--- config.mk ---
export PLATFORM = ihp-sg13g2
export DESIGN_NAME = flt_mc_fir_flat
export DESIGN_NICKNAME = d
export VERILOG_FILES = /design/src/rtl/flt_mc_fir_if.sv /design/src/rtl/flt_mc_fir.sv /design/src/flat_wrapper.sv
export SDC_FILE = /design/constraint.sdc
export NUM_CORES = 2
export LEC_CHECK = 0
export BUFFER_PORTS_ARGS = -buffer_cell sg13g2_buf_1
export CAP_MARGIN = 20
export CORE_MARGIN = 17
export CORE_UTILIZATION = 45
export CTS_CLUSTER_SIZE = 4
export DETAILED_ROUTE_END_ITERATION = 8
export PLACE_DENSITY = 0.57
export SYNTH_ARGS = -nofsm -noshare
export SYNTH_HDL_FRONTEND = slang
export SYNTH_SLANG_ARGS = --single-unit
--- constraint.sdc ---
create_clock -name Clk_CI -period 18.5 [get_ports Clk_CI]
set_input_delay 2.775 -clock Clk_CI [delete_from_list [all_inputs] [get_ports Clk_CI]]
set_output_delay 2.775 -clock Clk_CI [all_outputs]
set_load 0.05 [all_outputs]
--- src/rtl/flt_mc_fir_if.sv ---
// flt_mc_fir_if: coefficient write port, sample input handshake and
// filtered output bundle for flt_mc_fir. The master drives coefficients
// and samples. The slave (the filter) answers with ready and results.
interface flt_mc_fir_if #(
  parameter int IN_WIDTH   = 24,
  parameter int OUT_WIDTH  = 24,
  parameter int COF_WIDTH  = 16,
  parameter int ADDR_WIDTH = 5,
  parameter int CH_W       = 1
);
  logic                         WrEn_SI;
  logic [ADDR_WIDTH-1:0]        Addr_DI;
  logic signed [COF_WIDTH-1:0]  PAR_In_DI;
  logic                         In_Valid_SI;
  logic [CH_W-1:0]              In_Ch_DI;
  logic signed [IN_WIDTH-1:0]   FLT_In_DI;
  logic                         In_Ready_SO;
  logic                         Out_Valid_SO;
  logic [CH_W-1:0]              Out_Ch_DO;
  logic signed [OUT_WIDTH-1:0]  FLT_Out_DO;

  modport master (
    output WrEn_SI, Addr_DI, PAR_In_DI, In_Valid_SI, In_Ch_DI, FLT_In_DI,
    input  In_Ready_SO, Out_Valid_SO, Out_Ch_DO, FLT_Out_DO
  );

  modport slave (
    input  WrEn_SI, Addr_DI, PAR_In_DI, In_Valid_SI, In_Ch_DI, FLT_In_DI,
    output In_Ready_SO, Out_Valid_SO, Out_Ch_DO, FLT_Out_DO
  );
endinterface

--- src/rtl/flt_mc_fir.sv ---
// flt_mc_fir: multi-channel, time-multiplexed FIR filter. One shared MAC
// walks NUM_TAPS taps of the selected channel per accepted sample. The
// result is rounded, reduced to OUT_WIDTH and emitted with a one-cycle strobe.
// Optional macro FLT_SAT_EN: when defined, the output saturates to the
// OUT_WIDTH range. Otherwise it wraps (keeps the low OUT_WIDTH bits).
module flt_mc_fir #(
  parameter int IN_WIDTH   = 24,
  parameter int OUT_WIDTH  = 24,
  parameter int COF_WIDTH  = 16,
  parameter int FRAC_BITS  = 14,
  parameter int NUM_TAPS   = 8,
  parameter int NUM_CH     = 2,
  parameter int ADDR_WIDTH = 5
) (
  input logic         Clk_CI,
  input logic         Rst_RI,
  flt_mc_fir_if.slave bus
);

  localparam int CH_W     = (NUM_CH > 1) ? $clog2(NUM_CH) : 1;
  localparam int TAP_W    = $clog2(NUM_TAPS);
  localparam int NUM_COEF = NUM_CH * NUM_TAPS;
  localparam int PROD_W   = IN_WIDTH + COF_WIDTH;
  localparam int ACC_W    = PROD_W + TAP_W;
  localparam int R_W      = ACC_W - FRAC_BITS;
  localparam logic signed [ACC_W-1:0] RND = ACC_W'(1) << (FRAC_BITS - 1);

  typedef enum logic [1:0] {S_IDLE, S_MAC, S_OUT} state_t;

  state_t                       state_q, state_d;
  logic [CH_W-1:0]              ch_q, ch_d;
  logic [TAP_W-1:0]             k_q, k_d;
  logic signed [ACC_W-1:0]      acc_q, acc_d;
  logic signed [OUT_WIDTH-1:0]  out_q, out_d;
  logic [CH_W-1:0]              out_ch_q, out_ch_d;
  logic                         out_valid_q, out_valid_d;

  logic signed [COF_WIDTH-1:0]  coef_q [NUM_CH][NUM_TAPS];
  logic signed [COF_WIDTH-1:0]  coef_d [NUM_CH][NUM_TAPS];
  logic signed [IN_WIDTH-1:0]   x_q    [NUM_CH][NUM_TAPS];
  logic signed [IN_WIDTH-1:0]   x_d    [NUM_CH][NUM_TAPS];

  logic                         accept;
  logic                         ch_ok;
  logic [NUM_COEF-1:0]          wr_hit;
  logic [NUM_CH-1:0]            shift_en;
  logic signed [COF_WIDTH-1:0]  coef_rd;
  logic signed [IN_WIDTH-1:0]   x_rd;
  logic signed [PROD_W-1:0]     prod;
  logic signed [ACC_W-1:0]      rnd_sum;
  logic signed [R_W-1:0]        r;
  logic signed [OUT_WIDTH-1:0]  out_res;
  logic                         unused_bits;

  assign accept = bus.In_Valid_SI && (state_q == S_IDLE);
  assign ch_ok  = (32'(bus.In_Ch_DI) < NUM_CH);

  // Per-address write strobes; addresses beyond the last coefficient match nothing.
  for (genvar gi = 0; gi < NUM_COEF; gi++) begin : g_wr_hit
    assign wr_hit[gi] = bus.WrEn_SI && (bus.Addr_DI == ADDR_WIDTH'(gi));
  end

  // Per-channel shift enables: only the addressed channel's delay line moves.
  for (genvar gi = 0; gi < NUM_CH; gi++) begin : g_shift_en
    assign shift_en[gi] = accept && ch_ok && (bus.In_Ch_DI == CH_W'(gi));
  end

  // Product of the current tap. The coefficient is read from the registered
  // array, so a write landing on the same edge is seen only by later taps.
  assign prod    = PROD_W'(coef_rd) * PROD_W'(x_rd);
  assign rnd_sum = acc_q + RND;
  assign r       = rnd_sum[ACC_W-1:FRAC_BITS];

`ifdef FLT_SAT_EN
  localparam logic signed [R_W-1:0] R_MAX = R_W'((64'sd1 <<< (OUT_WIDTH - 1)) - 64'sd1);
  localparam logic signed [R_W-1:0] R_MIN = R_W'(-(64'sd1 <<< (OUT_WIDTH - 1)));
  assign out_res = (r > R_MAX) ? R_MAX[OUT_WIDTH-1:0] :
                   (r < R_MIN) ? R_MIN[OUT_WIDTH-1:0] : r[OUT_WIDTH-1:0];
  assign unused_bits = ^rnd_sum[FRAC_BITS-1:0];
`else
  assign out_res = r[OUT_WIDTH-1:0];
  assign unused_bits = ^{rnd_sum[FRAC_BITS-1:0], r[R_W-1:OUT_WIDTH]};
`endif

  // Next-state logic: coefficient writes, delay-line shifts, tap mux and FSM.
  always_comb begin
    state_d     = state_q;
    ch_d        = ch_q;
    k_d         = k_q;
    acc_d       = acc_q;
    out_d       = out_q;
    out_ch_d    = out_ch_q;
    out_valid_d = 1'b0;
    coef_rd     = '0;
    x_rd        = '0;

    for (int c = 0; c < NUM_CH; c++) begin
      for (int t = 0; t < NUM_TAPS; t++) begin
        coef_d[c][t] = wr_hit[c*NUM_TAPS + t] ? bus.PAR_In_DI : coef_q[c][t];
        x_d[c][t]    = x_q[c][t];
        if (ch_q == CH_W'(c) && k_q == TAP_W'(t)) begin
          coef_rd = coef_q[c][t];
          x_rd    = x_q[c][t];
        end
      end
      if (shift_en[c]) begin
        x_d[c][0] = bus.FLT_In_DI;
        for (int t = 1; t < NUM_TAPS; t++) begin
          x_d[c][t] = x_q[c][t-1];
        end
      end
    end

    case (state_q)
      S_IDLE: begin
        // Samples tagged with a nonexistent channel are consumed and dropped.
        if (accept && ch_ok) begin
          ch_d    = bus.In_Ch_DI;
          k_d     = '0;
          acc_d   = '0;
          state_d = S_MAC;
        end
      end
      S_MAC: begin
        acc_d = acc_q + ACC_W'(prod);
        k_d   = k_q + TAP_W'(1);
        if (k_q == TAP_W'(NUM_TAPS - 1)) begin
          state_d = S_OUT;
        end
      end
      S_OUT: begin
        out_d       = out_res;
        out_ch_d    = ch_q;
        out_valid_d = 1'b1;
        state_d     = S_IDLE;
      end
      default: state_d = S_IDLE;
    endcase
  end

  // State registers. Reset aborts any computation and clears all storage.
  always_ff @(posedge Clk_CI or posedge Rst_RI) begin
    if (Rst_RI) begin
      state_q     <= S_IDLE;
      ch_q        <= '0;
      k_q         <= '0;
      acc_q       <= '0;
      out_q       <= '0;
      out_ch_q    <= '0;
      out_valid_q <= 1'b0;
      for (int c = 0; c < NUM_CH; c++) begin
        for (int t = 0; t < NUM_TAPS; t++) begin
          coef_q[c][t] <= '0;
          x_q[c][t]    <= '0;
        end
      end
    end else begin
      state_q     <= state_d;
      ch_q        <= ch_d;
      k_q         <= k_d;
      acc_q       <= acc_d;
      out_q       <= out_d;
      out_ch_q    <= out_ch_d;
      out_valid_q <= out_valid_d;
      coef_q      <= coef_d;
      x_q         <= x_d;
    end
  end

  assign bus.In_Ready_SO  = (state_q == S_IDLE);
  assign bus.Out_Valid_SO = out_valid_q;
  assign bus.Out_Ch_DO    = out_ch_q;
  assign bus.FLT_Out_DO   = out_q;

endmodule

--- src/flat_wrapper.sv ---
// flat-port wrapper written by rule: the top's interface ports become plain ports
module flt_mc_fir_flat 
#(
  parameter int IN_WIDTH   = 24,
  parameter int OUT_WIDTH  = 24,
  parameter int COF_WIDTH  = 16,
  parameter int FRAC_BITS  = 14,
  parameter int NUM_TAPS   = 8,
  parameter int NUM_CH     = 2,
  parameter int ADDR_WIDTH = 5
)
  (Clk_CI, Rst_RI, bus_WrEn_SI, bus_Addr_DI, bus_PAR_In_DI, bus_In_Valid_SI, bus_In_Ch_DI, bus_FLT_In_DI, bus_In_Ready_SO, bus_Out_Valid_SO, bus_Out_Ch_DO, bus_FLT_Out_DO);
  flt_mc_fir_if #(.IN_WIDTH(IN_WIDTH), .OUT_WIDTH(OUT_WIDTH), .COF_WIDTH(COF_WIDTH), .ADDR_WIDTH(ADDR_WIDTH), .CH_W(1)) bus_i ();
  input logic Clk_CI;
  input logic Rst_RI;
  input wire logic [$bits(bus_i.WrEn_SI)-1:0] bus_WrEn_SI;
  input wire logic [$bits(bus_i.Addr_DI)-1:0] bus_Addr_DI;
  input wire logic [$bits(bus_i.PAR_In_DI)-1:0] bus_PAR_In_DI;
  input wire logic [$bits(bus_i.In_Valid_SI)-1:0] bus_In_Valid_SI;
  input wire logic [$bits(bus_i.In_Ch_DI)-1:0] bus_In_Ch_DI;
  input wire logic [$bits(bus_i.FLT_In_DI)-1:0] bus_FLT_In_DI;
  output wire logic [$bits(bus_i.In_Ready_SO)-1:0] bus_In_Ready_SO;
  output wire logic [$bits(bus_i.Out_Valid_SO)-1:0] bus_Out_Valid_SO;
  output wire logic [$bits(bus_i.Out_Ch_DO)-1:0] bus_Out_Ch_DO;
  output wire logic [$bits(bus_i.FLT_Out_DO)-1:0] bus_FLT_Out_DO;
  assign bus_i.WrEn_SI = bus_WrEn_SI;
  assign bus_i.Addr_DI = bus_Addr_DI;
  assign bus_i.PAR_In_DI = bus_PAR_In_DI;
  assign bus_i.In_Valid_SI = bus_In_Valid_SI;
  assign bus_i.In_Ch_DI = bus_In_Ch_DI;
  assign bus_i.FLT_In_DI = bus_FLT_In_DI;
  assign bus_In_Ready_SO = bus_i.In_Ready_SO;
  assign bus_Out_Valid_SO = bus_i.Out_Valid_SO;
  assign bus_Out_Ch_DO = bus_i.Out_Ch_DO;
  assign bus_FLT_Out_DO = bus_i.FLT_Out_DO;
  flt_mc_fir #(.IN_WIDTH(IN_WIDTH), .OUT_WIDTH(OUT_WIDTH), .COF_WIDTH(COF_WIDTH), .FRAC_BITS(FRAC_BITS), .NUM_TAPS(NUM_TAPS), .NUM_CH(NUM_CH), .ADDR_WIDTH(ADDR_WIDTH)) u_core (.Clk_CI(Clk_CI), .Rst_RI(Rst_RI), .bus(bus_i));
endmodule
# Word level (Yosys, flattened, before mapping)
# Cells that the tools add are included.
[totals] out_inout_bits=27 inputBits=50 elab_cells=153 regBits=715
[classes] muxes=40 mul=1 n_reduce_logical=42 bitwise_logic=2 n_eq_ne=26 add_sub_neg=3
[ops] op="two-way mux 24 bit" count=16
[ops] op="two-way mux 16 bit" count=16
[ops] op="case mux 43 bit (2 select lines)" count=1
[ops] op="adder 43 x 40 -> 43 bit" count=1
[ops] op="two-way mux 43 bit" count=1
[ops] op="equality test 5 x 4 -> 1 bit (second input constant)" count=8
[ops] op="multiplier 16 x 24 -> 40 bit" count=1
[ops] op="adder 38 x 15 -> 38 bit (second input constant)" count=1
[ops] op="logical AND 1 bit" count=35
[ops] op="equality test 5 x 3 -> 1 bit (second input constant)" count=4
[ops] op="equality test 3 bit (second input constant)" count=4
[ops] op="equality test 5 x 2 -> 1 bit (second input constant)" count=2
[ops] op="equality test 3 x 2 -> 1 bit (second input constant)" count=2
[ops] op="case mux 3 bit (2 select lines)" count=1
[ops] op="AND reduction 2 bit" count=3
[ops] op="equality test 5 x 1 -> 1 bit (second input constant)" count=1
[ops] op="logical NOT 5 bit" count=1
[ops] op="two-way mux 2 bit" count=2
[ops] op="!= test 2 x 1 -> 1 bit (second input constant)" count=2
[ops] op="case mux 2 bit (2 select lines)" count=1
[ops] op="adder 3 x 1 -> 3 bit (second input constant)" count=1
[ops] op="equality test 3 x 1 -> 1 bit (second input constant)" count=1
[ops] op="logical NOT 3 bit" count=1
[ops] op="two-way mux 3 bit" count=1
[ops] op="other kinds (6)" count=7

# Longest topological paths before layout
[logic_depth] ltp_word=21 depth_mapped=47 depth_no_buf=34

# Worst setup path before layout
# OpenSTA, ideal clock, no wires.
[synth_timing] kind="register to register" from="register u_core.ch_q" to="register u_core.acc_q[33]" slack_ps=13498 path_buffers=9 path_stages_with_launch=43 period_less_slack_ps=5002 setup_time_ps=126 t_required_ps=18374 arrival_time_ps=4876 cell_sequence="dfrbpq_1 buf_8 buf_8 buf_4 mux2_1 nand2_1 nand4_1 or3_1 buf_4 o21ai_1 xor2_1 xnor2_1 buf_4 xnor2_1 xor2_1 buf_4 xnor2_1 xnor2_1 [7 not listed] a21o_1 or4_1 buf_1 nand4_1 nand4_1 o21ai_1 o21ai_1 a21o_1 o21ai_1 nor2b_2 nand2_1 a21o_1 buf_1 o21ai_1 a21oi_1 o21ai_1 xor2_1 o21ai_1"
[synth_between] elab_chain_len=21 word_cells_on_any_way=52 cone_classes="1 x add/sub; 1 x mul; 33 x mux; 1 x bitwise; 16 x reduce/logical"
[synth_rtl] element="start: declaration" line="flt_mc_fir.sv:31" rtl="logic [CH_W-1:0] ch_q, ch_d;"
[synth_rtl] element="start signal: assignment" line="flt_mc_fir.sv:159" rtl="ch_q <= ch_d;"
[synth_rtl] element="NOT 1 bit" line="flt_mc_fir.sv:101" rtl="if (ch_q == CH_W'(c) && k_q == TAP_W'(t)) begin"
[synth_rtl] element="logical AND 1 bit" line="flt_mc_fir.sv:101"
[synth_rtl] element="two-way mux 16 bit / two-way mux 24 bit (equally long branches) (16 in a row)" line="flt_mc_fir.sv:101"
[synth_rtl] element="multiplier 16 x 24 -> 40 bit *" line="flt_mc_fir.sv:70" rtl="assign prod = PROD_W'(coef_rd) * PROD_W'(x_rd);"
[synth_rtl] element="adder 43 x 40 -> 43 bit *" line="flt_mc_fir.sv:125" rtl="acc_d = acc_q + ACC_W'(prod);"
[synth_rtl] element="case mux 43 bit (2 select lines) *" line="flt_mc_fir.sv:114" rtl="case (state_q)"
[synth_rtl] element="end signal: assignment" line="flt_mc_fir.sv:147" rtl="acc_q <= '0;"
[synth_rtl] element="end signal: assignment" line="flt_mc_fir.sv:161" rtl="acc_q <= acc_d;"
[synth_rtl] element="end: declaration" line="flt_mc_fir.sv:33" rtl="logic signed [ACC_W-1:0] acc_q, acc_d;"
# Every way passes the cells marked *; elsewhere a longest branch is shown, timed or not.
# A chain may end at the register's enable or synchronous reset.

# Final worst setup path
[layout_timing] from="register u_core.k_q[2]" to="register u_core.acc_q[34]"
[layout_between] elab_chain_len=21 word_cells_on_any_way=59 cone_classes="1 x add/sub; 1 x mul; 7 x eq/ne; 33 x mux; 17 x reduce/logical"
[layout_rtl] element="start: declaration" line="flt_mc_fir.sv:32" rtl="logic [TAP_W-1:0] k_q, k_d;"
[layout_rtl] element="start signal: assignment" line="flt_mc_fir.sv:160" rtl="k_q <= k_d;"
[layout_rtl] element="logical NOT 3 bit" line="flt_mc_fir.sv:101"
[layout_rtl] element="logical AND 1 bit" line="flt_mc_fir.sv:101"
[layout_rtl] element="two-way mux 16 bit / two-way mux 24 bit (equally long branches) (16 in a row)" line="flt_mc_fir.sv:101"
[layout_rtl] element="multiplier 16 x 24 -> 40 bit *" line="flt_mc_fir.sv:70"
[layout_rtl] element="adder 43 x 40 -> 43 bit *" line="flt_mc_fir.sv:125"
[layout_rtl] element="case mux 43 bit (2 select lines) *" line="flt_mc_fir.sv:114"
# Marked as above.

==> flow_summary.ini <==
[final_layout]
design_area_sq_um = 110000
drive_above_1_share_pct = 4.06
area_growth_syn_to_layout_pct = 7.80
multi_input_area_sq_um = 58900
num-nets-final = 7003
diodes = 0
seq_area_sq_um = 34800
fin_util_pct = 49.0
fillers = 12900

[worst_setup_path]
cp.arrival_ns = 8.63
worst_r2r_startpoint = u_core.k_q[2]
critPathLaunch = u_core.k_q[2]
end_kind = flip-flop
crit_type = reg2reg
worstSetupEndpoint = u_core.acc_q[34]
crit_slowest_cell = nand2b_1
slowest_delay_ns = 0.57
ff2ff_setup_slack_ns = 10.15
cp.required_ns = 18.79
r2r_cells = 40
rr_endpoint = u_core.acc_q[34]
path_max_fanout = 8
worst_setup_path_start_kind = flip-flop

[timing]
min_period_ns = 8.35
worst_slew_pin_slew_ns = 1.82
slew_violations = 0
skew_ns = 0.0781
hold_viol = 0
tns_ns = 0
slew_headroom_pct = 27.6
final-setup-viol-count = 0
rsz0062_at_grt = no
clock.fmax_mhz = 120
drv_fanout = 1
min_period_over_period_pct = 45.1

[synth]
synth_mux_area_share_pct = 13.6
synth_comb_area_leader = simple AND/OR/NAND/NOR gates
synth_xor_xnor_area_share_pct = 11.2
synth-compound-area-share_pct = 13.4
yosysTopAreaCell = dfrbpq_1
yosysWarnings = 1
yosysSeqAreaShare_pct = 34.0
netlist_area_sq_um = 102000
synth-simple-area-share_pct = 19.3
synth.area.top_cells = dfrbpq_1 (34%), mux2_1 (13%), xnor2_1 (8.4%)
synth_nets = 6836
synth_cell_type_count = 41
synth_ff_type = dfrbpq_1
synth_top_area_share_pct = 34.0
syn_inst = 6786
synth-seq-cells = 710
syn_avg_cell_area_sq_um = 15.1

[status]
failed_checks = fanout limit
status = complete, but fails checks

[die]
fp.dieH_um = 511
num_io_pins = 77
core_sq_um = 225000
tap_cells = 0
die_w_um = 511
start_util_pct = 45.5
dieArea_sq_um = 261000
rows = 125

[place]
dp_hpwl_um = 209000
placed_area_sq_um = 99500
io_buffer_count = 76
gp_congestion = 0.518

[global_route]
grt_pass1_wl_um = 382000
grt_max_degree = 17
grt.busiest_layer = Metal2
grt_overflow = 0
grt_antenna_before_repair = 0
use_metal2_pct = 29.7
metal3_usage_pct = 21.2
grtUsageTotal_pct = 12.8
grt_pass1_vias = 47900
use_metal4_pct = 0.927

[route]
drc_errors = 0
drt-initial-drc-count = 3956
ant_nets = 0
via_per_inst = 7.17
wl_per_cell_um = 38.0
vias = 49900
drtPass1Iterations = 7
drt-total-wl_um = 264000

[cts]
cts_buffers = 227
cts.clk_slew.worst_paths_ns = 0.02
postCtsSetupRepairBufs = 0
cts.sinks = 710
root_buffer = buf_16
cts_tree = done
cts_resized = 0
ctsHoldBuffers = 0
clock_path_buffers = 4
htree_levels = 5
clk-insertion-delay-late_ns = 0.48

[flow_run]
cap_violations = 0

[min_path]
hold_path_class = reg2reg
critical path: cells and delay by family (launching register included):
kind	cells	cell delay [ns]
multiplexers	1	0.19
buffers and inverters	6	1.40
AO/OA/AOI/OAI	16	2.54
AND/OR/NAND/NOR	9	2.17
flip-flops	1	0.26
XOR/XNOR	8	1.64
cell families after synthesis:
family / Yosys count
multiplexers: 766
flip-flops: 710
XOR/XNOR: 789
buffers and inverters: 897
AND/OR/NAND/NOR: 2278
AO/OA/AOI/OAI: 1346
worst min path at each step:
stage / start / endpoint / slack [ns] / cells past startpoint
6_report: u_core.bus.FLT_Out_DO[3] / u_core.bus.FLT_Out_DO[3] / 0.28 / 2
3_3_place_gp: u_core.bus.FLT_Out_DO[9] / u_core.bus.FLT_Out_DO[9] / 0.27 / 2
5_1_grt: u_core.x_q[365] / u_core.x_q[341] / 0.26 / 1
3_5_place_dp: u_core.bus.FLT_Out_DO[9] / u_core.bus.FLT_Out_DO[9] / 0.27 / 2
2_1_floorplan: u_core.x_q[256] / u_core.x_q[256] / 0.26 / 2
4_1_cts: u_core.bus.FLT_Out_DO[3] / u_core.bus.FLT_Out_DO[3] / 0.28 / 2
area by class of cell:
class / instances / share of cell area [%]
multi-input cells: 5179 / 53.4
inverters: 155 / 0.767
repair buffers: 680 / 4.47
flip-flops and latches: 710 / 31.5
clock inverters: 1 / 0.00657
clock buffers: 241 / 9.90
state kept, by name, indices dropped and copies added, names as in the netlist:
register                 count
u_core.x_q                 384
u_core.coef_q              256
u_core.acc_q                38
u_core.bus.FLT_Out_DO       24
u_core.k_q                   3
u_core.state_q               2
u_core.bus.Out_Ch_DO         1
u_core.bus.Out_Valid_SO      1
u_core.ch_q                  1
cell usage in the layout (no fill, tap or decap), types with 204 or more instances in the layout:
cell type / n
nand3_1: 204
mux2_1: 762
xnor2_1: 596
a21oi_1: 346
nand2_1: 699
buf_16: 241
o21ai_1: 554
dfrbpq_1: 710
buf_1: 680
nor2_1: 552
metrics by stage:
step           setup slack [ns]  hold WS (ns)  std cells
2_1_floorplan              3.62         0.263       6786
3_3_place_gp              10.41         0.270       6724
3_5_place_dp              10.28         0.275       6724
4_1_cts                   10.25         0.282       6966
5_1_grt                    9.52         0.260       6966
6_report                  10.15         0.278       6966
cells in the mapped netlist, types with 15 or more instances:
library cell	number
mux2_1	762
dfrbpq_1	710
nand2_1	699
xnor2_1	596
o21ai_1	554
nor2_1	552
buf_1	438
a21oi_1	346
nand3_1	204
xor2_1	193
a22oi_1	176
inv_1	153
a21o_1	137
buf_2	137
a221oi_1	120
nand2b_1	112
and2_1	111
nor2b_1	94
nand4_1	92
nand3b_1	89
buf_8	81
buf_4	76
or2_1	71
nor3_1	57
and3_1	56
and4_1	39
or3_1	39
nor4_1	22
or4_1	15
per-layer routing:
layer | vias to the layer above | routed length, um | part of all wire [%]
Metal3 | 1927 | 121000 | 46
Metal1 | 24100 | - | -
Metal4 | 63 | 16700 | 6.3
Metal5 | - | 590 | 0.22
Metal2 | 23800 | 126000 | 48
Power is not shown: default switching activity piles up to over one toggle a cycle in this logic, so the estimate is an artifact.
